The PDK used here is IHP SG13G2 with a modified .lib file: the timing, capacitance and power values were changed, while the .lef, .gds and wire RC files are unchanged. All results below are for the modified .lib, and differ from what the original PDK gives.

## src/rtl/vga_timing_pkg.sv

```systemverilog
// Shared constants and elaboration helpers for the parametrised VGA/panel timing generator.
// Defaults describe the 480x272 panel (525 x 286 totals).
package vga_timing_pkg;

   localparam int DEF_H_ACTIVE = 480;
   localparam int DEF_H_FP     = 2;
   localparam int DEF_H_SYNC   = 41;
   localparam int DEF_H_BP     = 2;
   localparam int DEF_V_ACTIVE = 272;
   localparam int DEF_V_FP     = 2;
   localparam int DEF_V_SYNC   = 10;
   localparam int DEF_V_BP     = 2;

   localparam logic POL_LOW  = 1'b0;
   localparam logic POL_HIGH = 1'b1;

   typedef enum logic [1:0] {
      PH_SYNC   = 2'd0,
      PH_BP     = 2'd1,
      PH_ACTIVE = 2'd2,
      PH_FP     = 2'd3
   } axis_phase_e;

   function automatic int axis_total(input int active, input int fp, input int sync, input int bp);
      return sync + bp + active + fp;
   endfunction

   // Bits needed to hold 0..n-1, never less than one.
   function automatic int width_of(input int n);
      int w;
      w = 1;
      while ((1 << w) < n) begin
         w = w + 1;
      end
      return w;
   endfunction

endpackage

```

## src/rtl/vga_timing_if.sv

```systemverilog
// Timing bundle between the generator (master) and the renderer (slave).
// The renderer side supplies the pixel clock-enable.
interface vga_timing_if #(
   parameter int X_W     = 9,
   parameter int Y_W     = 9,
   parameter int FRAME_W = 16
);
   logic               pix_ce;
   logic               hsync;
   logic               vsync;
   logic               hden;
   logic               vden;
   logic               de;
   logic [X_W-1:0]     pos_x;
   logic [Y_W-1:0]     pos_y;
   logic               line_start;
   logic               frame_start;
   logic               start;
   logic [FRAME_W-1:0] frame_count;
   logic               tick;
   logic               tick_toggle;

   modport master (
      input  pix_ce,
      output hsync, vsync, hden, vden, de, pos_x, pos_y,
      output line_start, frame_start, start, frame_count, tick, tick_toggle
   );

   modport slave (
      output pix_ce,
      input  hsync, vsync, hden, vden, de, pos_x, pos_y,
      input  line_start, frame_start, start, frame_count, tick, tick_toggle
   );
endinterface

```

## src/rtl/vga_axis_counter.sv

```systemverilog
// One timing axis: wrapping counter (sync, back porch, active, front porch) with
// registered sync/active/position decode aligned to the count currently held.
module vga_axis_counter
   import vga_timing_pkg::*;
#(
   parameter int   ACTIVE = DEF_H_ACTIVE,
   parameter int   FP     = DEF_H_FP,
   parameter int   SYNC   = DEF_H_SYNC,
   parameter int   BP     = DEF_H_BP,
   parameter logic POL    = POL_LOW,
   parameter int   CW     = width_of(axis_total(ACTIVE, FP, SYNC, BP)),
   parameter int   PW     = width_of(ACTIVE)
) (
   input  logic          clk,
   input  logic          rst,
   input  logic          ce,
   output logic          tc,
   output logic          sync,
   output logic          active,
   output logic          active_nxt,
   output logic [PW-1:0] pos
);

   localparam int            TOTAL    = axis_total(ACTIVE, FP, SYNC, BP);
   localparam logic [CW-1:0] LAST     = CW'(TOTAL - 1);
   localparam logic [CW-1:0] SYNC_END = CW'(SYNC);
   localparam logic [CW-1:0] ACT_LO   = CW'(SYNC + BP);
   localparam logic [CW-1:0] ACT_HI   = CW'(SYNC + BP + ACTIVE);
   localparam logic [CW-1:0] CNT_ONE  = CW'(1);

   logic [CW-1:0] cnt_q, cnt_d;
   logic          sync_q, sync_d;
   logic          active_q, active_d;
   logic [PW-1:0] pos_q, pos_d;
   axis_phase_e   phase_s;

   // Next count: advance on ce, wrap after the last front-porch position.
   always_comb begin
      cnt_d = cnt_q;
      if (ce) begin
         if (cnt_q == LAST) begin
            cnt_d = {CW{1'b0}};
         end else begin
            cnt_d = cnt_q + CNT_ONE;
         end
      end else begin
         cnt_d = cnt_q;
      end
   end

   // Decode the phase of the next count so the registered outputs line up with cnt_q.
   always_comb begin
      if (cnt_d < SYNC_END) begin
         phase_s = PH_SYNC;
      end else if (cnt_d < ACT_LO) begin
         phase_s = PH_BP;
      end else if (cnt_d < ACT_HI) begin
         phase_s = PH_ACTIVE;
      end else begin
         phase_s = PH_FP;
      end
   end

   always_comb begin
      sync_d   = ~POL;
      active_d = 1'b0;
      pos_d    = {PW{1'b0}};
      case (phase_s)
         PH_SYNC: begin
            sync_d = POL;
         end
         PH_ACTIVE: begin
            active_d = 1'b1;
            pos_d    = PW'(cnt_d - ACT_LO);
         end
         default: begin
            sync_d   = ~POL;
            active_d = 1'b0;
         end
      endcase
   end

   // Reset parks the axis on its last position so the first enable lands on zero.
   always_ff @(posedge clk or posedge rst) begin
      if (rst) begin
         cnt_q    <= LAST;
         sync_q   <= ~POL;
         active_q <= 1'b0;
         pos_q    <= {PW{1'b0}};
      end else begin
         cnt_q    <= cnt_d;
         sync_q   <= sync_d;
         active_q <= active_d;
         pos_q    <= pos_d;
      end
   end

   assign tc         = (cnt_q == LAST);
   assign sync       = sync_q;
   assign active     = active_q;
   assign active_nxt = active_d;
   assign pos        = pos_q;

endmodule

```

## src/rtl/vga_timing_gen.sv

```systemverilog
// Parametrised panel timing generator: syncs, data enables, coordinates, strobes,
// frame counter, startup blanking and a free-running slow tick.
module vga_timing_gen
   import vga_timing_pkg::*;
#(
   parameter int   H_ACTIVE     = DEF_H_ACTIVE,
   parameter int   H_FP         = DEF_H_FP,
   parameter int   H_SYNC       = DEF_H_SYNC,
   parameter int   H_BP         = DEF_H_BP,
   parameter int   V_ACTIVE     = DEF_V_ACTIVE,
   parameter int   V_FP         = DEF_V_FP,
   parameter int   V_SYNC       = DEF_V_SYNC,
   parameter int   V_BP         = DEF_V_BP,
   parameter logic HSYNC_POL    = POL_LOW,
   parameter logic VSYNC_POL    = POL_LOW,
   parameter int   START_FRAMES = 10,
   parameter int   TICK_DIV     = 4000000,
   parameter int   FRAME_W      = 16
) (
   input  logic            vgaclk,
   input  logic            reset,
   vga_timing_if.master    vif
);

   localparam int XW = width_of(H_ACTIVE);
   localparam int YW = width_of(V_ACTIVE);
   localparam int SW = width_of(START_FRAMES + 1);
   localparam int TW = width_of(TICK_DIV);

   localparam logic [SW-1:0]      START_LAST = SW'(START_FRAMES);
   localparam logic [SW-1:0]      SC_ONE     = SW'(1);
   localparam logic [TW-1:0]      TICK_LAST  = TW'(TICK_DIV - 1);
   localparam logic [TW-1:0]      TC_ONE     = TW'(1);
   localparam logic [FRAME_W-1:0] FC_ONE     = FRAME_W'(1);
   localparam logic               START_INIT = (START_FRAMES != 0) ? 1'b1 : 1'b0;

   if (H_ACTIVE < 1 || H_FP < 1 || H_SYNC < 1 || H_BP < 1 ||
       V_ACTIVE < 1 || V_FP < 1 || V_SYNC < 1 || V_BP < 1) begin : g_bad_timing
      $error("vga_timing_gen: every timing parameter must be at least 1");
   end
   if (TICK_DIV < 2) begin : g_bad_tick
      $error("vga_timing_gen: TICK_DIV must be at least 2");
   end

   logic          h_tc_s, h_sync_s, h_act_s, h_act_nxt_s;
   logic          v_tc_s, v_sync_s, v_act_s, v_act_nxt_s;
   logic [XW-1:0] pos_x_s;
   logic [YW-1:0] pos_y_s;
   logic          line_edge_s, frame_edge_s, v_ce_s;

   logic               line_start_q, line_start_d;
   logic               frame_start_q, frame_start_d;
   logic               first_seen_q, first_seen_d;
   logic [FRAME_W-1:0] frame_count_q, frame_count_d;
   logic               start_q, start_d;
   logic [SW-1:0]      start_cnt_q, start_cnt_d;
   logic               de_q, de_d;
   logic [TW-1:0]      tick_cnt_q, tick_cnt_d;
   logic               tick_q, tick_d;
   logic               tick_toggle_q, tick_toggle_d;

   assign line_edge_s  = vif.pix_ce & h_tc_s;
   assign v_ce_s       = line_edge_s;
   assign frame_edge_s = line_edge_s & v_tc_s;

   vga_axis_counter #(
      .ACTIVE (H_ACTIVE), .FP (H_FP), .SYNC (H_SYNC), .BP (H_BP),
      .POL    (HSYNC_POL), .PW (XW)
   ) u_h_axis (
      .clk        (vgaclk),
      .rst        (reset),
      .ce         (vif.pix_ce),
      .tc         (h_tc_s),
      .sync       (h_sync_s),
      .active     (h_act_s),
      .active_nxt (h_act_nxt_s),
      .pos        (pos_x_s)
   );

   vga_axis_counter #(
      .ACTIVE (V_ACTIVE), .FP (V_FP), .SYNC (V_SYNC), .BP (V_BP),
      .POL    (VSYNC_POL), .PW (YW)
   ) u_v_axis (
      .clk        (vgaclk),
      .rst        (reset),
      .ce         (v_ce_s),
      .tc         (v_tc_s),
      .sync       (v_sync_s),
      .active     (v_act_s),
      .active_nxt (v_act_nxt_s),
      .pos        (pos_y_s)
   );

   // The first frame edge after reset only arms the counter; blanking ends on edge START_FRAMES+1.
   always_comb begin
      line_start_d  = line_edge_s;
      frame_start_d = frame_edge_s;
      first_seen_d  = first_seen_q;
      frame_count_d = frame_count_q;
      start_d       = start_q;
      start_cnt_d   = start_cnt_q;
      if (frame_edge_s) begin
         if (first_seen_q) begin
            frame_count_d = frame_count_q + FC_ONE;
         end else begin
            first_seen_d = 1'b1;
         end
         if (start_q) begin
            if (start_cnt_q == START_LAST) begin
               start_d = 1'b0;
            end else begin
               start_cnt_d = start_cnt_q + SC_ONE;
            end
         end else begin
            start_cnt_d = start_cnt_q;
         end
      end else begin
         frame_count_d = frame_count_q;
      end
      de_d = h_act_nxt_s & v_act_nxt_s & ~start_d;
   end

   // Tick divider ignores pix_ce.
   always_comb begin
      if (tick_cnt_q == TICK_LAST) begin
         tick_cnt_d    = {TW{1'b0}};
         tick_d        = 1'b1;
         tick_toggle_d = ~tick_toggle_q;
      end else begin
         tick_cnt_d    = tick_cnt_q + TC_ONE;
         tick_d        = 1'b0;
         tick_toggle_d = tick_toggle_q;
      end
   end

   always_ff @(posedge vgaclk or posedge reset) begin
      if (reset) begin
         line_start_q  <= 1'b0;
         frame_start_q <= 1'b0;
         first_seen_q  <= 1'b0;
         frame_count_q <= {FRAME_W{1'b0}};
         start_q       <= START_INIT;
         start_cnt_q   <= {SW{1'b0}};
         de_q          <= 1'b0;
         tick_cnt_q    <= {TW{1'b0}};
         tick_q        <= 1'b0;
         tick_toggle_q <= 1'b0;
      end else begin
         line_start_q  <= line_start_d;
         frame_start_q <= frame_start_d;
         first_seen_q  <= first_seen_d;
         frame_count_q <= frame_count_d;
         start_q       <= start_d;
         start_cnt_q   <= start_cnt_d;
         de_q          <= de_d;
         tick_cnt_q    <= tick_cnt_d;
         tick_q        <= tick_d;
         tick_toggle_q <= tick_toggle_d;
      end
   end

   assign vif.hsync       = h_sync_s;
   assign vif.vsync       = v_sync_s;
   assign vif.hden        = h_act_s;
   assign vif.vden        = v_act_s;
   assign vif.de          = de_q;
   assign vif.pos_x       = pos_x_s;
   assign vif.pos_y       = pos_y_s;
   assign vif.line_start  = line_start_q;
   assign vif.frame_start = frame_start_q;
   assign vif.start       = start_q;
   assign vif.frame_count = frame_count_q;
   assign vif.tick        = tick_q;
   assign vif.tick_toggle = tick_toggle_q;

endmodule

```

## src/flat_wrapper.sv

```systemverilog
// flat-port wrapper written by rule: the top's interface ports become plain ports
module vga_timing_gen_flat import vga_timing_pkg::*;
#(
   parameter int   H_ACTIVE     = DEF_H_ACTIVE,
   parameter int   H_FP         = DEF_H_FP,
   parameter int   H_SYNC       = DEF_H_SYNC,
   parameter int   H_BP         = DEF_H_BP,
   parameter int   V_ACTIVE     = DEF_V_ACTIVE,
   parameter int   V_FP         = DEF_V_FP,
   parameter int   V_SYNC       = DEF_V_SYNC,
   parameter int   V_BP         = DEF_V_BP,
   parameter logic HSYNC_POL    = POL_LOW,
   parameter logic VSYNC_POL    = POL_LOW,
   parameter int   START_FRAMES = 10,
   parameter int   TICK_DIV     = 4000000,
   parameter int   FRAME_W      = 16
)
  (vgaclk, reset, vif_pix_ce, vif_hsync, vif_vsync, vif_hden, vif_vden, vif_de, vif_pos_x, vif_pos_y, vif_line_start, vif_frame_start, vif_start, vif_frame_count, vif_tick, vif_tick_toggle);
  vga_timing_if #(.X_W(2), .Y_W(2), .FRAME_W(FRAME_W)) vif_i ();
  input  logic vgaclk;
  input  logic reset;
  input wire logic [$bits(vif_i.pix_ce)-1:0] vif_pix_ce;
  output wire logic [$bits(vif_i.hsync)-1:0] vif_hsync;
  output wire logic [$bits(vif_i.vsync)-1:0] vif_vsync;
  output wire logic [$bits(vif_i.hden)-1:0] vif_hden;
  output wire logic [$bits(vif_i.vden)-1:0] vif_vden;
  output wire logic [$bits(vif_i.de)-1:0] vif_de;
  output wire logic [$bits(vif_i.pos_x)-1:0] vif_pos_x;
  output wire logic [$bits(vif_i.pos_y)-1:0] vif_pos_y;
  output wire logic [$bits(vif_i.line_start)-1:0] vif_line_start;
  output wire logic [$bits(vif_i.frame_start)-1:0] vif_frame_start;
  output wire logic [$bits(vif_i.start)-1:0] vif_start;
  output wire logic [$bits(vif_i.frame_count)-1:0] vif_frame_count;
  output wire logic [$bits(vif_i.tick)-1:0] vif_tick;
  output wire logic [$bits(vif_i.tick_toggle)-1:0] vif_tick_toggle;
  assign vif_i.pix_ce = vif_pix_ce;
  assign vif_hsync = vif_i.hsync;
  assign vif_vsync = vif_i.vsync;
  assign vif_hden = vif_i.hden;
  assign vif_vden = vif_i.vden;
  assign vif_de = vif_i.de;
  assign vif_pos_x = vif_i.pos_x;
  assign vif_pos_y = vif_i.pos_y;
  assign vif_line_start = vif_i.line_start;
  assign vif_frame_start = vif_i.frame_start;
  assign vif_start = vif_i.start;
  assign vif_frame_count = vif_i.frame_count;
  assign vif_tick = vif_i.tick;
  assign vif_tick_toggle = vif_i.tick_toggle;
  vga_timing_gen #(.H_ACTIVE(H_ACTIVE), .H_FP(H_FP), .H_SYNC(H_SYNC), .H_BP(H_BP), .V_ACTIVE(V_ACTIVE), .V_FP(V_FP), .V_SYNC(V_SYNC), .V_BP(V_BP), .HSYNC_POL(HSYNC_POL), .VSYNC_POL(VSYNC_POL), .START_FRAMES(START_FRAMES), .TICK_DIV(TICK_DIV), .FRAME_W(FRAME_W)) u_core (.vgaclk(vgaclk), .reset(reset), .vif(vif_i));
endmodule
```

## config.mk

```make
export PLATFORM = ihp-sg13g2
export DESIGN_NAME = vga_timing_gen_flat
export DESIGN_NICKNAME = d
export VERILOG_FILES = /design/src/rtl/vga_timing_pkg.sv /design/src/rtl/vga_timing_if.sv /design/src/rtl/vga_axis_counter.sv /design/src/rtl/vga_timing_gen.sv /design/src/flat_wrapper.sv
export SDC_FILE = /design/constraint.sdc
export NUM_CORES = 1
export LEC_CHECK = 0
export BUFFER_PORTS_ARGS = -buffer_cell sg13g2_buf_2
export CORE_ASPECT_RATIO = 0.6
export CORE_MARGIN = 30
export CORE_UTILIZATION = 64
export CTS_BUF_LIST = sg13g2_buf_4 sg13g2_buf_8
export CTS_CLUSTER_SIZE = 4
export DETAILED_ROUTE_END_ITERATION = 10
export GPL_TIMING_DRIVEN = 0
export LIB_FILES = /design/modified/sg13g2_stdcell_typ_1p20V_25C.lib
export PLACE_DENSITY = 0.88
export RECOVER_POWER = 25
export SLEW_MARGIN = 20
export SYNTH_ARGS = -nofsm -noshare
export SYNTH_HDL_FRONTEND = slang
export SYNTH_SLANG_ARGS = --single-unit
```

## constraint.sdc

```tcl
create_clock -name vgaclk -period 3.7 [get_ports vgaclk]
set_input_delay 0.185 -clock vgaclk [delete_from_list [all_inputs] [get_ports vgaclk]]
set_output_delay 0.185 -clock vgaclk [all_outputs]
set_load 0.01 [all_outputs]
```

## ihp-sg13g2_excerpts/config.mk

```make
# From ihp-sg13g2/config.mk (excerpt)
# The design's config.mk overrides what is set with ?=.
export DONT_USE_CELLS += \
sg13g2_lgcp_1 \
sg13g2_sighold \
sg13g2_slgcp_1 \
sg13g2_dfrbp_2
export MIN_ROUTING_LAYER    ?= Metal2
export MAX_ROUTING_LAYER    ?= Metal5
```

## ihp-sg13g2_excerpts/tech.lef

```lef
# From ihp-sg13g2/lef/sg13g2_tech.lef (excerpt)
LAYER Metal1
  TYPE ROUTING ;
  DIRECTION HORIZONTAL ;
  PITCH 0.42 ;
  WIDTH 0.16 ;
END Metal1
LAYER Metal2
  TYPE ROUTING ;
  DIRECTION VERTICAL ;
  PITCH 0.48 ;
  WIDTH 0.20 ;
END Metal2
LAYER Metal3
  TYPE ROUTING ;
  DIRECTION HORIZONTAL ;
  PITCH 0.42 ;
  WIDTH 0.20 ;
END Metal3
LAYER Metal4
  TYPE ROUTING ;
  DIRECTION VERTICAL ;
  PITCH 0.48 ;
  WIDTH 0.20 ;
END Metal4
LAYER Metal5
  TYPE ROUTING ;
  DIRECTION HORIZONTAL ;
  PITCH 0.42 ;
  WIDTH 0.20 ;
END Metal5
# From ihp-sg13g2/lef/sg13g2_stdcell.lef (excerpt)
SITE CoreSite
  CLASS CORE ;
  SIZE 0.48 BY 3.78 ;
END CoreSite
```

## ihp-sg13g2_excerpts/setRC.tcl

```tcl
# From ihp-sg13g2/setRC.tcl (excerpt)
# Resistance in kohm and capacitance in pF, per um of wire. Final timing uses extracted values instead.
set_layer_rc -layer Metal2 -resistance 2.53519E-03 -capacitance 1.69121E-04
set_layer_rc -layer Metal3 -resistance 1.54329E-03 -capacitance 1.82832E-04
set_layer_rc -layer Metal4 -resistance 6.31424E-04 -capacitance 1.66454E-04
set_layer_rc -layer Metal5 -resistance 6.84051E-04 -capacitance 8.57431E-05
set_wire_rc -signal -resistance 2.07259E-03 -capacitance 1.73072E-04
set_wire_rc -clock -resistance 2.48603E-03 -capacitance 1.44812E-04
```

## ihp-sg13g2_excerpts/modified/cells.lib

```liberty
/* Modified .lib (not the original IHP SG13G2 values) */
/* An excerpt, not the whole library; the values are the modified ones that the flow read. It holds,
   for a selection of cell families, the type with the most instances after synthesis of run 1. It
   also covers part of the worst setup path after synthesis of run 1. Delay tables are given for
   some arcs of that path, cut to the rows and columns near its slews and loads. Of an arc's
   conditions, only those that set its delay on the path are kept. Further tables are examples, with
   their first few index points only. Everything else is left out. */
/* /design/modified/sg13g2_stdcell_typ_1p20V_25C.lib (modified) */
library (sg13g2_stdcell_typ_1p20V_25C) {
  delay_model : table_lookup;
  capacitive_load_unit (1,pf);
  leakage_power_unit : "1pW";
  time_unit : "1ns";
  voltage_unit : "1V";
  nom_voltage : 1.2;
  power_lut_template (POWER_7x7ds1) {
    variable_1 : input_transition_time;
    variable_2 : total_output_net_capacitance;
  }
  lu_table_template (TIMING_DELAY_7x7ds1) {
    variable_1 : input_net_transition;
    variable_2 : total_output_net_capacitance;
  }
  power_lut_template (passive_POWER_7x1ds1) {
    variable_1 : input_transition_time;
  }
  cell (sg13g2_a21oi_1) {
    area : 9.072;
    cell_leakage_power : 45.7908;
    pin (Y) {
      direction : "output";
      function : "!((A1*A2)+B1)";
      timing () {
        related_pin : "A1";
        timing_sense : negative_unate;
        timing_type : combinational;
        cell_rise (TIMING_DELAY_7x7ds1) {
          index_1 ("0.0186, 0.0966, 0.174");
          index_2 ("0.001, 0.0234");
          values ( \
            "0.0497248, 0.189425", \
            "0.0770067, 0.223832", \
            "0.0919408, 0.252759" \
          );
        }
      }
    }
    pin (A1) {
      direction : "input";
      capacitance : 0.00310434;
    }
    pin (A2) {
      direction : "input";
      capacitance : 0.00314097;
    }
    pin (B1) {
      direction : "input";
      capacitance : 0.00296464;
    }
  }
  cell (sg13g2_and4_1) {
    area : 14.5152;
    cell_leakage_power : 103.298;
    pin (X) {
      direction : "output";
      function : "(A*B*C*D)";
      timing () {
        related_pin : "A";
        timing_sense : positive_unate;
        timing_type : combinational;
        cell_rise (TIMING_DELAY_7x7ds1) {
          index_1 ("0.0186, 0.0966, 0.174");
          index_2 ("0.001, 0.0234");
          values ( \
            "0.100129, 0.173052", \
            "0.126597, 0.200123", \
            "0.148214, 0.222548" \
          );
        }
      }
    }
    pin (A) {
      direction : "input";
      capacitance : 0.00258305;
    }
    pin (B) {
      direction : "input";
      capacitance : 0.00272041;
    }
    pin (C) {
      direction : "input";
      capacitance : 0.0027154;
    }
    pin (D) {
      direction : "input";
      capacitance : 0.00272407;
    }
  }
  cell (sg13g2_buf_1) {
    area : 7.2576;
    cell_leakage_power : 83.8409;
    pin (X) {
      direction : "output";
      function : "A";
    }
    pin (A) {
      direction : "input";
      capacitance : 0.00176544;
    }
  }
  cell (sg13g2_buf_4) {
    area : 14.5152;
    pin (X) {
      direction : "output";
      function : "A";
      timing () {
        related_pin : "A";
        timing_sense : positive_unate;
        timing_type : combinational;
        cell_fall (TIMING_DELAY_7x7ds1) {
          index_1 ("0.0186, 0.0966");
          index_2 ("0.001, 0.0936");
          values ( \
            "0.0568246, 0.115248", \
            "0.090859, 0.1502" \
          );
        }
      }
    }
    pin (A) {
      direction : "input";
      capacitance : 0.00288768;
    }
  }
  cell (sg13g2_dfrbpq_1) {
    area : 48.9888;
    cell_leakage_power : 444.149;
    pin (Q) {
      direction : "output";
      function : "IQ";
      timing () {
        related_pin : "CLK";
        timing_sense : non_unate;
        timing_type : rising_edge;
        cell_fall (TIMING_DELAY_7x7ds1) {
          index_1 ("0.0186, 0.0966");
          index_2 ("0.001, 0.0234");
          values ( \
            "0.157371, 0.2133", \
            "0.195732, 0.25179" \
          );
        }
      }
    }
    pin (CLK) {
      direction : "input";
      capacitance : 0.00310204;
      internal_power () {
        rise_power (passive_POWER_7x1ds1) {
          index_1 ("0.0186, 0.0966, 0.174");
          values ( \
            "0.00695948, 0.00671611, 0.00673275" \
          );
        }
      }
    }
    pin (D) {
      direction : "input";
      capacitance : 0.00158997;
    }
    pin (RESET_B) {
      direction : "input";
      capacitance : 0.00569706;
    }
    ff (IQ,IQN) {
      clear : "RESET_B'";
      clocked_on : "CLK";
      next_state : "D";
    }
  }
  cell (sg13g2_inv_1) {
    area : 5.4432;
    cell_leakage_power : 35.9118;
    pin (Y) {
      direction : "output";
      function : "!(A)";
      timing () {
        related_pin : "A";
        timing_sense : negative_unate;
        timing_type : combinational;
        cell_rise (TIMING_DELAY_7x7ds1) {
          index_1 ("0.0186, 0.0966");
          index_2 ("0.001, 0.0234, 0.039");
          values ( \
            "0.0146009, 0.0602768, 0.0909773", \
            "0.0282817, 0.0904391, 0.122363" \
          );
        }
      }
    }
    pin (A) {
      direction : "input";
      capacitance : 0.00246601;
    }
  }
  cell (sg13g2_mux2_1) {
    area : 18.144;
    cell_leakage_power : 211.852;
    pin (X) {
      direction : "output";
      function : "(!S*A0)+(S*A1)";
      timing () {
        related_pin : "A0";
        timing_sense : positive_unate;
        timing_type : combinational;
        cell_rise (TIMING_DELAY_7x7ds1) {
          index_1 ("0.0186, 0.0966, 0.174");
          index_2 ("0.001, 0.0234");
          values ( \
            "0.0583219, 0.110455", \
            "0.0845385, 0.136917", \
            "0.102379, 0.155416" \
          );
        }
      }
    }
    pin (A0) {
      direction : "input";
      capacitance : 0.00278055;
    }
    pin (A1) {
      direction : "input";
      capacitance : 0.00288461;
    }
    pin (S) {
      direction : "input";
      capacitance : 0.00505031;
    }
  }
  cell (sg13g2_nand2_1) {
    area : 7.2576;
    cell_leakage_power : 43.0602;
    pin (Y) {
      direction : "output";
      function : "!(A*B)";
      internal_power () {
        related_pin : "B";
        rise_power (POWER_7x7ds1) {
          index_1 ("0.0186, 0.0966");
          index_2 ("0.001, 0.0234, 0.039");
          values ( \
            "0.00168797, 0.00181564, 0.00179428", \
            "0.00155596, 0.00169785, 0.00170234" \
          );
        }
      }
    }
    pin (A) {
      direction : "input";
      capacitance : 0.00256848;
    }
    pin (B) {
      direction : "input";
      capacitance : 0.00265053;
    }
  }
  cell (sg13g2_nand4_1) {
    area : 10.8864;
    pin (Y) {
      direction : "output";
      function : "!(A*B*C*D)";
      timing () {
        related_pin : "A";
        timing_sense : negative_unate;
        timing_type : combinational;
        cell_fall (TIMING_DELAY_7x7ds1) {
          index_1 ("0.0186, 0.0966, 0.174");
          index_2 ("0.001, 0.0234");
          values ( \
            "0.036571, 0.151174", \
            "0.0533016, 0.172481", \
            "0.0650899, 0.193757" \
          );
        }
      }
    }
    pin (A) {
      direction : "input";
      capacitance : 0.00255522;
    }
    pin (B) {
      direction : "input";
      capacitance : 0.0026792;
    }
    pin (C) {
      direction : "input";
      capacitance : 0.00269587;
    }
    pin (D) {
      direction : "input";
      capacitance : 0.00266941;
    }
  }
  cell (sg13g2_nor2_1) {
    area : 7.2576;
    cell_leakage_power : 51.4126;
    pin (Y) {
      direction : "output";
      function : "!(A+B)";
    }
    pin (A) {
      direction : "input";
      capacitance : 0.00297987;
    }
    pin (B) {
      direction : "input";
      capacitance : 0.00286068;
    }
  }
  cell (sg13g2_nor4_2) {
    area : 21.7728;
    pin (Y) {
      direction : "output";
      function : "!(A+B+C+D)";
      timing () {
        related_pin : "C";
        timing_sense : negative_unate;
        timing_type : combinational;
        cell_rise (TIMING_DELAY_7x7ds1) {
          index_1 ("0.0966, 0.174");
          index_2 ("0.001, 0.0468, 0.078");
          values ( \
            "0.0863737, 0.294472, 0.433222", \
            "0.09831, 0.312688, 0.451617" \
          );
        }
      }
    }
    pin (A) {
      direction : "input";
      capacitance : 0.0056437;
    }
    pin (B) {
      direction : "input";
      capacitance : 0.00560282;
    }
    pin (C) {
      direction : "input";
      capacitance : 0.00555862;
    }
    pin (D) {
      direction : "input";
      capacitance : 0.00542329;
    }
  }
  cell (sg13g2_o21ai_1) {
    area : 9.072;
    cell_leakage_power : 88.648;
    pin (Y) {
      direction : "output";
      function : "!((A1+A2)*B1)";
      timing () {
        related_pin : "A1";
        timing_sense : negative_unate;
        timing_type : combinational;
        cell_rise (TIMING_DELAY_7x7ds1) {
          index_1 ("0.0186, 0.0966, 0.174");
          index_2 ("0.001, 0.0234, 0.039");
          values ( \
            "0.0614942, 0.205737, 0.304505", \
            "0.0877204, 0.235549, 0.334578", \
            "0.104773, 0.261064, 0.360455" \
          );
        }
      }
    }
    pin (A1) {
      direction : "input";
      capacitance : 0.00374242;
    }
    pin (A2) {
      direction : "input";
      capacitance : 0.00370807;
    }
    pin (B1) {
      direction : "input";
      capacitance : 0.00356269;
    }
  }
  cell (sg13g2_or3_1) {
    area : 12.7008;
    cell_leakage_power : 69.4961;
    pin (X) {
      direction : "output";
      function : "(A+B+C)";
      timing () {
        related_pin : "A";
        timing_sense : positive_unate;
        timing_type : combinational;
        cell_rise (TIMING_DELAY_7x7ds1) {
          index_1 ("0.0186, 0.0966, 0.174");
          index_2 ("0.001, 0.0234");
          values ( \
            "0.0632653, 0.129553", \
            "0.103333, 0.170007", \
            "0.130574, 0.198319" \
          );
        }
      }
    }
    pin (A) {
      direction : "input";
      capacitance : 0.00207538;
    }
    pin (B) {
      direction : "input";
      capacitance : 0.0020221;
    }
    pin (C) {
      direction : "input";
      capacitance : 0.00192246;
    }
  }
  cell (sg13g2_xnor2_1) {
    area : 14.5152;
    cell_leakage_power : 167.5;
    pin (Y) {
      direction : "output";
      function : "!(A^B)";
      timing () {
        related_pin : "B";
        timing_sense : positive_unate;
        timing_type : combinational;
        when : "A";
        cell_fall (TIMING_DELAY_7x7ds1) {
          index_1 ("0.0186, 0.0966, 0.174");
          index_2 ("0.001, 0.0234");
          values ( \
            "0.0474803, 0.107705", \
            "0.0686123, 0.13043", \
            "0.0823337, 0.144915" \
          );
        }
      }
      internal_power () {
        related_pin : "B";
        rise_power (POWER_7x7ds1) {
          index_1 ("0.0186, 0.0966, 0.174");
          index_2 ("0.001, 0.0234, 0.039");
          values ( \
            "0.00405688, 0.00404002, 0.00394798", \
            "0.00388491, 0.00396531, 0.00394577", \
            "0.00388776, 0.00397242, 0.00394438" \
          );
        }
      }
    }
    pin (A) {
      direction : "input";
      capacitance : 0.00562179;
    }
    pin (B) {
      direction : "input";
      capacitance : 0.00508831;
    }
  }
}
```

# results with the modified .lib
Use of the excerpt's cells after synthesis of run 1
Instances and area
  dfrbpq_1: count 76, area of all instances 3723.1 um^2
  xnor2_1: count 35, area of all instances 508.0 um^2
  nand2_1: count 27, area of all instances 196.0 um^2
  nor2_1: count 22, area of all instances 159.7 um^2
  inv_1: count 19, area of all instances 103.4 um^2
  nand4_1: count 8, area of all instances 87.1 um^2
  a21oi_1: count 8, area of all instances 72.6 um^2
  o21ai_1: count 6, area of all instances 54.4 um^2
  or3_1: count 5, area of all instances 63.5 um^2
  buf_1: count 5, area of all instances 36.3 um^2
  buf_4: count 4, area of all instances 58.1 um^2
  nor4_2: count 3, area of all instances 65.3 um^2
  mux2_1: count 3, area of all instances 54.4 um^2
  and4_1: count 3, area of all instances 43.5 um^2
  other types (16): count 103, area of all instances 1101.3 um^2
  total: count 327, area of all instances 6326.7 um^2

Slew, load and delay along the worst setup path after synthesis of run 1
No wires, ideal clock.
Launch
  path type: reg-to-reg
  launch clock arrival: 0.0000 ns
Arc by arc
  dfrbpq_1: timing arc CLK->Q, edge in and out rise->fall, input slew 0.0000 ns, load 0.0028 pF, cell delay 0.1526 ns
  buf_4: timing arc A->X, edge in and out fall->fall, input slew 0.0200 ns, load 0.0245 pF, cell delay 0.0723 ns
  nor4_2: timing arc A->Y, edge in and out fall->rise, input slew 0.0305 ns, load 0.0052 pF, cell delay 0.1051 ns
  nand4_1: timing arc A->Y, edge in and out rise->fall, input slew 0.0816 ns, load 0.0048 pF, cell delay 0.0699 ns
  buf_4: timing arc A->X, edge in and out fall->fall, input slew 0.0627 ns, load 0.0339 pF, cell delay 0.0970 ns
  nor4_2: timing arc B->Y, edge in and out fall->rise, input slew 0.0378 ns, load 0.0135 pF, cell delay 0.1408 ns
  nand4_1: timing arc D->Y, edge in and out rise->fall, input slew 0.1322 ns, load 0.0189 pF, cell delay 0.1689 ns
  nor4_2: timing arc C->Y, edge in and out fall->rise, input slew 0.1544 ns, load 0.0107 pF, cell delay 0.1405 ns
  nand3_1: timing arc C->Y, edge in and out rise->fall, input slew 0.1215 ns, load 0.0051 pF, cell delay 0.0733 ns
  xnor2_1: timing arc B->Y, edge in and out fall->fall, input slew 0.0501 ns, load 0.0016 pF, cell delay 0.0576 ns
End of the path
  arrival time: 1.0781 ns
  data required time: 3.5786 ns
  setup slack: 2.5005 ns

# results with the modified .lib
==> impl_metrics.json, run 1 <==
{
  "grt_start_max_net_pins": 17,
  "p_leak_nw": 119,
  "net-switching-power_uw": 363,
  "cp_max_fo": 8,
  "htree_levels": 4,
  "max_clock_freq_mhz": 631,
  "cp-end-kind": "flip-flop",
  "placed_cells": 372,
  "pin_count": 33,
  "pre_cts_ws_ns": 2.15,
  "setup_tns_ns": 0,
  "die_h_um": 137,
  "grt_overflow": 0,
  "period_share": 0.428,
  "n_tap_cell": 0,
  "cts.sink_count": 76,
  "yosys.area_share.xor_xnor": 0.122,
  "rows": 20,
  "wl_metal3_mm": 4.77,
  "cts.clk_slew.worst_paths_ns": 0.03,
  "path_class": "reg2reg",
  "vias": 2502,
  "seqPwrFrac": 0.498,
  "post-cts-setup-buffers": 0,
  "wl_per_cell_um": 26.7,
  "swShare": 0.235,
  "cts_buffer_depth": 2,
  "gp_congestion": 0.501,
  "drtAntennaViolNets": 0,
  "grt_pass1_wl_mm": 17.1,
  "antennaDiodeCount": 0,
  "tightest_slew_ns": 0.341,
  "status": "complete, but fails checks",
  "hold_viol_final": 0,
  "wl_metal2_mm": 5.49,
  "start_util": 0.655,
  "setup_viol": 0,
  "synth_area_um2": 6330,
  "syn_avg_cell_area_um2": 19.3,
  "max-vdd-ir-drop_mv": 7.82,
  "report.final.slew_viol_count": 0,
  "yosys.area_share.simple": 0.218,
  "fill_cells": 395,
  "drv_cap": 0,
  "drive_gt1_frac": 0.163,
  "wl_mm": 10.5,
  "yosys.cell_types.count": 30,
  "coreArea_um2": 9650,
  "area_delta_synth_final_pct": 13.2,
  "rsz0062_at_grt": "false",
  "holdBufCountCts": 0,
  "synthMuxAreaShare": 0.00860,
  "nets": 394,
  "dieArea_um2": 25800,
  "drt_pass1_iterations": 4,
  "cts_root_buf": "buf_4",
  "first_global_vias": 2701,
  "cts_tree": "built",
  "drt_iter0_markers": 133,
  "layout.cells.non_filler": 393,
  "start_kind": "flip-flop",
  "min_path_type": "in2reg",
  "finalCriticalPeriod_ns": 1.58,
  "critPathArrivalTime_ns": 1.74,
  "setup_ws_ns": 2.12,
  "portBuffers": 32,
  "crit_required_ns": 3.86,
  "grtUsageTotal": 0.0566,
  "slew_headroom": 0.864,
  "synth_comb_area_leader": "simple AND/OR/NAND/NOR gates",
  "clk_latency_ns": 0.28,
  "antenna_found_initial": 0,
  "fin_skew_ns": 0.00395,
  "clockPowerShare": 0.365,
  "comb_power_share": 0.137,
  "ys_ff_latch": 76,
  "p_per_area_nw_per_um2": 215,
  "ys_warn_count": 1,
  "drv_fanout": 1,
  "synth_compound_area_frac": 0.0295,
  "vias_per_cell": 6.37,
  "synth_fp_nets": 330,
  "die_w_um": 188,
  "violations": "fanout limit",
  "wl_metal4_um": 243,
  "timing.hold.ws_ns": 0.112,
  "p_int_mw": 1.18,
  "dp_hpwl_mm": 7.75,
  "cts_resized": 0,
  "final_core_util": 0.742,
  "syn-instance-count": 327,
  "cts_buffers": 17,
  "drc": 0,
  "yosysSeqAreaShare": 0.588
}
final timing paths:
check	from	end	slack, ns	depth (start not counted)
worst max-delay path	u_core.u_h_axis.cnt_q[8]	u_core.vif.frame_count[15]	2.12	10
worst min-delay path	vif_pix_ce	u_core.u_h_axis.cnt_q[1]	0.11	3
worst max register to register	u_core.u_h_axis.cnt_q[8]	u_core.vif.frame_count[15]	2.12	10
worst min register to register	u_core.vif.tick_toggle	u_core.vif.tick_toggle	0.26	1
max in group asynchronous	reset	u_core.tick_cnt_q[4]	2.94	5
min in group asynchronous	reset	u_core.u_v_axis.cnt_q[7]	0.42	4
layer usage:
layer | track usage | vias to the layer above | part of all wire
Metal1 | - | 1285 | -
Metal2 | 0.135 | 1162 | 0.52
Metal3 | 0.0952 | 55 | 0.45
Metal4 | 0.000841 | 0 | 0.023
Metal5 | 0 | - | 0
layout by cell type, fill, tap and decap left out, drive strengths merged, types with 7 or more instances in the layout:
cell and n:
nand4 8, nand2 27, inv 19, nor4 11, dfrbpq 76, xor2 18
nand3 25, nor2 23, xnor2 35, nand2b 7, buf 77, nor3 14
a21oi 8, nor2b 8
metrics by stage:
stage                     power, mW  cell area, µm²
after floorplan               0.926            6330
after global placement        0.972            6620
after detailed placement      0.982            6710
after CTS                      1.55            7160
after global routing           1.61            7160
final                          1.54            7160
worst max-delay path: stages (launching register included):
cell,delay [ns]
dfrbpq_1,0.17
buf_1,0.11
nor3_2,0.08
nand4_1,0.12
buf_4,0.10
buf_1,0.15
nor4_2,0.20
nand4_1,0.23
nor4_2,0.16
nand3_1,0.08
xnor2_1,0.07
cell type report:
cell class	instances	area (µm²)	share of cell area
Buffer	11	112	0.0157
Clock buffer	21	450	0.0628
Inverter	19	103	0.0144
Multi-Input combinational cell	221	2390	0.333
Sequential cell	76	3720	0.520
Timing Repair Buffer	45	385	0.0537
Yosys cell counts, drive strengths merged:
| cell | count | area share |
|---|---|---|
| dfrbpq | 76 | 0.59 |
| xnor2 | 35 | 0.080 |
| nand2 | 27 | 0.031 |
| nand3 | 25 | 0.036 |
| nor2 | 23 | 0.027 |
| inv | 19 | 0.016 |
| xor2 | 18 | 0.041 |
| nor3 | 14 | 0.021 |
| buf | 11 | 0.018 |
| nor4 | 11 | 0.024 |
| a21oi | 8 | 0.011 |
| nand4 | 8 | 0.014 |
| nor2b | 8 | 0.011 |
| nand2b | 7 | 0.010 |
| o21ai | 6 | 0.0086 |
| or3 | 5 | 0.010 |
| nand3b | 4 | 0.0080 |
| or2 | 4 | 0.0057 |
| a21o | 3 | 0.0060 |
| and2 | 3 | 0.0043 |
| and3 | 3 | 0.0060 |
| and4 | 3 | 0.0069 |
| mux2 | 3 | 0.0086 |
| a22oi | 2 | 0.0034 |
| or4 | 1 | 0.0023 |
cells by family after synthesis:
group,count (synthesis)
AO/OA/AOI/OAI,19
flip-flops,76
multiplexers,3
XOR/XNOR,53
buffers and inverters,30
AND/OR/NAND/NOR,146
sequential cells by signal (all words and copies together), names as in the netlist, 2 cells and up:
| signal | flops |
|---|---|
| u_core.start_cnt_q | 4 |
| u_core.tick_cnt_q | 22 |
| u_core.u_h_axis.cnt_q | 10 |
| u_core.u_h_axis.pos | 2 |
| u_core.u_v_axis.cnt_q | 9 |
| u_core.u_v_axis.pos | 2 |
| u_core.vif.frame_count | 16 |
power groups by stage:
stage	sequential (mW)	combinational, mW	clock, mW
CTS	0.768	0.210	0.569
detailed placement	0.774	0.208	0
floorplan	0.774	0.152	0
global placement	0.775	0.197	0
global route	0.771	0.237	0.602
finish	0.768	0.212	0.563
(Power assumes the default switching activity.)
==> run 2, diff against run 1 <==
--- a/config.mk
+++ b/config.mk
@@ -8,13 +8,13 @@
 export BUFFER_PORTS_ARGS = -buffer_cell sg13g2_buf_2
 export CORE_ASPECT_RATIO = 0.6
 export CORE_MARGIN = 30
-export CORE_UTILIZATION = 64
+export CORE_UTILIZATION = 60
 export CTS_BUF_LIST = sg13g2_buf_4 sg13g2_buf_8
 export CTS_CLUSTER_SIZE = 4
 export DETAILED_ROUTE_END_ITERATION = 10
 export GPL_TIMING_DRIVEN = 0
 export LIB_FILES = /design/modified/sg13g2_stdcell_typ_1p20V_25C.lib
-export PLACE_DENSITY = 0.88
+export PLACE_DENSITY = 0.84
 export RECOVER_POWER = 25
 export SLEW_MARGIN = 20
 export SYNTH_ARGS = -nofsm -noshare
==> constraint.sdc (replaced) <==
create_clock -name vgaclk -period 1.6 [get_ports vgaclk]
set_input_delay 0.08 -clock vgaclk [delete_from_list [all_inputs] [get_ports vgaclk]]
set_output_delay 0.08 -clock vgaclk [all_outputs]
set_load 0.01 [all_outputs]
# results with the modified .lib
==> run 2 against run 1 <==
The flow still finishes with violations (fanout limit). First-iteration DRC count is 6.8% higher. Setup slack got worse by 2.0 ns. Highest routed layer unchanged. Cell area rose by 0.63%. Critical path type unchanged. Power is 130% higher. Maximum frequency is 9.2% higher. Largest power group unchanged. Sequential power grew 130%.
==> impl_metrics.json, run 2 (synthesis results as in run 1) <==
{
  "drt_iter0_markers": 142,
  "gp_congestion": 0.491,
  "dp_hpwl_mm": 7.35,
  "cts.clk_slew.worst_paths_ns": 0.03,
  "fin_skew_ns": 0.00317,
  "period_share": 0.906,
  "rows": 20,
  "max_clock_freq_mhz": 690,
  "pin_count": 33,
  "critPathArrivalTime_ns": 1.60,
  "vias": 2422,
  "cts_root_buf": "buf_4",
  "cts_buffers": 17,
  "regMostFlops": "u_core.tick_cnt_q",
  "start_kind": "flip-flop",
  "rsz0062_at_grt": "false",
  "largest_reg_flops": 22,
  "fin_area_um2": 7210,
  "tightest_slew_ns": 0.321,
  "finalCriticalPeriod_ns": 1.45,
  "die_w_um": 193,
  "antenna_found_initial": 0,
  "drive_gt1_frac": 0.164,
  "min_path_type": "reg2reg",
  "setup_viol": 0,
  "nets": 398,
  "timing.hold.ws_ns": 0.254,
  "grt_start_max_net_pins": 17,
  "p_per_area_nw_per_um2": 489,
  "drv_fanout": 1,
  "drt_pass1_iterations": 6,
  "pre_cts_ws_ns": 0.0804,
  "mostFrequentLayoutCells": "76 x dfrbpq_1, 35 x xnor2_1, 34 x buf_2, 27 x nand2_1, 25 x nand3_1",
  "hold_viol_final": 0,
  "crit_required_ns": 1.75,
  "first_global_vias": 2529,
  "worstHoldPathCells": 1,
  "grtUsageTotal": 0.0504,
  "path_class": "reg2reg",
  "drc": 0,
  "final_common_cell": "dfrbpq_1",
  "grt_pass1_wl_mm": 15.6,
  "cp_max_fo": 5,
  "violations": "fanout limit",
  "htree_levels": 4,
  "portBuffers": 32,
  "wl_per_cell_um": 24.5,
  "coreArea_um2": 9980,
  "clk_latency_ns": 0.27,
  "grt_overflow": 0,
  "seqCellArea_um2": 3720,
  "vias_per_cell": 6.10,
  "placed_cell_area_um2": 6720,
  "p_leak_nw": 126,
  "drv_cap": 0,
  "max-vdd-ir-drop_mv": 6.62,
  "cts_buffer_depth": 2,
  "n_tap_cell": 0,
  "report.final.slew_viol_count": 0,
  "antennaDiodeCount": 0,
  "start_util": 0.634,
  "setup_ws_ns": 0.150,
  "fill_cells": 418,
  "cts.sink_count": 76,
  "cts_tree": "built",
  "wl_mm": 9.71,
  "multi_input_area_um2": 2400,
  "area_delta_synth_final_pct": 13.9,
  "drtAntennaViolNets": 0,
  "die_h_um": 140,
  "ff2ff_path_depth": 7,
  "dieArea_um2": 26900,
  "cp-end-kind": "flip-flop",
  "slew_headroom": 0.872,
  "status": "complete, but fails checks"
}
## run 2: changes by cell type in the layout (fill, tap and decap cells not counted)
cell | before | now
dlygate4sd3_1 | 0 | 1
nor3_1 | 13 | 12
nor3_2 | 1 | 2
buf_1 | 18 | 21
## run 2: worst paths after layout
path	end	startpoint	slack (ns)
max in group asynchronous	u_core.tick_cnt_q[14]	reset	0.92
worst max-delay path	u_core.tick_cnt_q[20]	u_core.tick_cnt_q[0]	0.15
min in group asynchronous	u_core.vif.frame_count[15]	reset	0.30
worst max register to register	u_core.tick_cnt_q[20]	u_core.tick_cnt_q[0]	0.15
worst min register to register	u_core.vif.tick_toggle	u_core.vif.tick_toggle	0.25
worst min-delay path	u_core.vif.tick_toggle	u_core.vif.tick_toggle	0.25
## run 2: where the power goes
part           switching (mW)  internal (mW)
Combinational           0.279          0.204
Sequential             0.0491           1.73
Clock                   0.469          0.795
Total                   0.797           2.73
## run 2: what timing repair did
action                                 CTS  global route
setup buffers                            0             2
resized for setup                        0             1
hold buffers                             0             1
endpoints found under the hold margin    0             1
setup endpoints to repair                0            10
## run 2: per-layer routing
metal   vias to the layer above  track usage  wire length, µm
Metal3                       36       0.0912             4750
Metal4                        0            0              154
Metal5                        -            0                0
Metal1                     1298            -                -
Metal2                     1088        0.112             4810
## run 2: worst max-delay path, stage by stage (launching register included)
cell and delay [ns]:
dfrbpq_1 0.23, nand4_1 0.17, nor4_1 0.31, and4_1 0.24
and4_1 0.20, nand3_1 0.07, xor2_1 0.07, nor2_1 0.04
## run 2: final cells by class
type                       count  area share
multi-input combinational    221       0.332
clock buffer                  21      0.0624
inverter                      19      0.0144
timing repair buffer          49      0.0587
sequential                    76       0.517
buffer                        11      0.0156
## run 2: metrics by stage
step	power [mW]	setup TNS, ns	std cells	util
finish	3.53	0	397	0.722
global route	3.69	0	397	0.722
CTS	3.54	0	394	0.718
detailed placement	2.27	0	373	0.673
global placement	2.25	-8.13	359	0.663
floorplan	2.14	0	327	-
==> run 3, diff against run 2 <==
--- a/config.mk
+++ b/config.mk
@@ -5,16 +5,16 @@
 export SDC_FILE = /design/constraint.sdc
 export NUM_CORES = 1
 export LEC_CHECK = 0
-export BUFFER_PORTS_ARGS = -buffer_cell sg13g2_buf_2
 export CORE_ASPECT_RATIO = 0.6
 export CORE_MARGIN = 30
-export CORE_UTILIZATION = 60
+export CORE_UTILIZATION = 63
 export CTS_BUF_LIST = sg13g2_buf_4 sg13g2_buf_8
 export CTS_CLUSTER_SIZE = 4
 export DETAILED_ROUTE_END_ITERATION = 10
+export DONT_BUFFER_PORTS = 1
 export GPL_TIMING_DRIVEN = 0
 export LIB_FILES = /design/modified/sg13g2_stdcell_typ_1p20V_25C.lib
-export PLACE_DENSITY = 0.84
+export PLACE_DENSITY = 0.83
 export RECOVER_POWER = 25
 export SLEW_MARGIN = 20
 export SYNTH_ARGS = -nofsm -noshare
# results with the modified .lib
==> run 3 against run 2 <==
Cell area shrank 4.0%. Routed wire length up 0.11%. Via count down 2.8%. Register-to-register slack worse by 0.04 ns. Critical path depth rose by 4. Flip-flop and latch count unchanged. First-iteration DRC count is 15% lower. Clock skew rose by 0.0056 ns. Non-clock buffer count decreased by 31. Critical endpoint is now u_core.vif.frame_count[15]. Setup slack lost 0.041 ns. Maximum frequency down 2.7%. Global-route usage up 0.10 points. The run still ends with fanout limit unresolved. Critical path type unchanged.
==> impl_metrics.json, run 3 (synthesis results as in run 1) <==
{
  "status": "complete, but fails checks",
  "violations": "fanout limit",
  "reg2reg_to": "u_core.vif.frame_count[15]",
  "tightest_slew_ns": 0.308,
  "rsz0062_at_grt": "false",
  "area_delta_synth_final_pct": 9.35,
  "drt_pass1_iterations": 4,
  "cts_buffer_depth": 2,
  "seqPwrFrac": 0.509,
  "rows": 20,
  "worstHoldPathCells": 4,
  "first_global_vias": 2400,
  "gp_congestion": 0.501,
  "grt_start_max_net_pins": 17,
  "coreArea_um2": 9760,
  "pin_count": 33,
  "crit_required_ns": 1.75,
  "die_h_um": 138,
  "finalCriticalPeriod_ns": 1.49,
  "grt_pass1_wl_mm": 15.6,
  "max-vdd-ir-drop_mv": 2.58,
  "cp-end-kind": "flip-flop",
  "start_util": 0.648,
  "cp_max_fo": 8,
  "htree_levels": 4,
  "cts_tree": "built",
  "regMostFlops": "u_core.tick_cnt_q",
  "grt_overflow": 0,
  "min_to": "u_core.u_h_axis.pos[1]",
  "setup_ws_ns": 0.109,
  "layout.cells.non_filler": 366,
  "critPathArrivalTime_ns": 1.64,
  "dieArea_um2": 26100,
  "report.final.slew_viol_count": 0,
  "setup_viol": 0,
  "wl_mm": 9.72,
  "ff2ff_path_depth": 11,
  "path_class": "reg2reg",
  "vias": 2353,
  "comb_power_share": 0.126,
  "mostFrequentLayoutCells": "76 x dfrbpq_1, 35 x xnor2_1, 27 x nand2_1, 25 x nand3_1, 22 x nor2_1",
  "cts.clk_slew.worst_paths_ns": 0.03,
  "swShare": 0.229,
  "slew_headroom": 0.877,
  "start_kind": "flip-flop",
  "p_per_area_nw_per_um2": 508,
  "fin_area_um2": 6920,
  "max_clock_freq_mhz": 671,
  "dp_hpwl_mm": 7.16,
  "antennaDiodeCount": 0,
  "setup_tns_ns": 0,
  "hold_viol_final": 0,
  "net-switching-power_uw": 803,
  "largest_reg_flops": 22,
  "clk_latency_ns": 0.27,
  "nets": 367,
  "fin_skew_ns": 0.00875,
  "period_share": 0.932,
  "final_common_cell": "dfrbpq_1",
  "clockPowerShare": 0.365,
  "portBuffers": 0,
  "p_int_mw": 2.71,
  "min_path_type": "in2reg",
  "p_total_mw": 3.51,
  "cts.sink_count": 76,
  "placed_cell_area_um2": 6440,
  "grtUsageTotal": 0.0514,
  "timing.rr.start": "u_core.u_h_axis.cnt_q[2]",
  "drc": 0,
  "drv_cap": 0,
  "p_leak_nw": 125,
  "hp-start": "vif_pix_ce",
  "n_tap_cell": 0,
  "drt_iter0_markers": 121,
  "cts_resized": 0,
  "pre_cts_ws_ns": 0.0155,
  "die_w_um": 189,
  "placed_cells": 342,
  "drtAntennaViolNets": 0,
  "drv_fanout": 1,
  "cts_buffers": 17,
  "drive_gt1_frac": 0.0902,
  "antenna_found_initial": 0,
  "vias_per_cell": 6.43,
  "r2r_slack_ns": 0.11,
  "wl_per_cell_um": 26.6,
  "cts_root_buf": "buf_4"
}
-- run 3: per-stage QoR --
stage | hold slack [ns] | util
6_report | 0.00394 | 0.709
5_1_grt | 0.00726 | 0.709
4_1_cts | 0.00568 | 0.707
3_5_place_dp | 0.188 | 0.659
3_3_place_gp | 0.186 | 0.648
2_1_floorplan | 0.175 | -
-- run 3: area by class of cell --
cell class | instances | area [µm²]
timing repair buffer | 18 | 142
multi-input combinational | 221 | 2390
fill | 410 | 2840
buffer | 11 | 112
inverter | 19 | 103
clock buffer | 21 | 450
sequential | 76 | 3720
-- run 3: critical path: stages, from the launching register on --
cell      delay (ns)
dfrbpq_1        0.17
buf_4           0.08
nor4_2          0.12
nand4_1         0.09
buf_4           0.10
buf_1           0.15
nor4_2          0.17
nand4_1         0.08
buf_2           0.11
nor4_2          0.15
nand3_1         0.08
xnor2_1         0.06
-- run 3: how the worst max path moves through the flow --
stage                                             to                      from  cells past startpoint
final                     u_core.vif.frame_count[15]  u_core.u_h_axis.cnt_q[2]                     11
after floorplan                  u_core.first_seen_q                     reset                      1
after CTS                 u_core.vif.frame_count[15]  u_core.u_h_axis.cnt_q[2]                     10
after detailed placement  u_core.vif.frame_count[15]  u_core.u_h_axis.cnt_q[8]                     10
after global routing      u_core.vif.frame_count[15]  u_core.u_h_axis.cnt_q[3]                     11
after global placement          u_core.tick_cnt_q[5]                     reset                      1
-- run 3: metal layers --
| metal | part of all wire | global-route usage | wire, µm | up-vias |
|---|---|---|---|---|
| Metal1 | - | - | - | 1230 |
| Metal2 | 0.53 | 0.123 | 5160 | 1074 |
| Metal3 | 0.45 | 0.0868 | 4350 | 49 |
| Metal4 | 0.023 | 0 | 221 | 0 |
| Metal5 | 0 | 0 | 0 | - |
-- run 3: power by group through the flow --
| stage | clock [mW] | sequential [mW] | combinational, mW |
|---|---|---|---|
| after global routing | 1.37 | 1.80 | 0.497 |
| final | 1.28 | 1.79 | 0.441 |
| after floorplan | 0 | 1.79 | 0.350 |
| after CTS | 1.30 | 1.79 | 0.440 |
| after detailed placement | 0 | 1.81 | 0.435 |
| after global placement | 0 | 1.81 | 0.408 |
-- run 3: repair_timing --
item                                    CTS  global route
hold buffers                              1             0
endpoints found under the setup margin    1             9
setup buffers                             0             2
hold endpoints to repair                  4             0
pin swaps                                 1             1
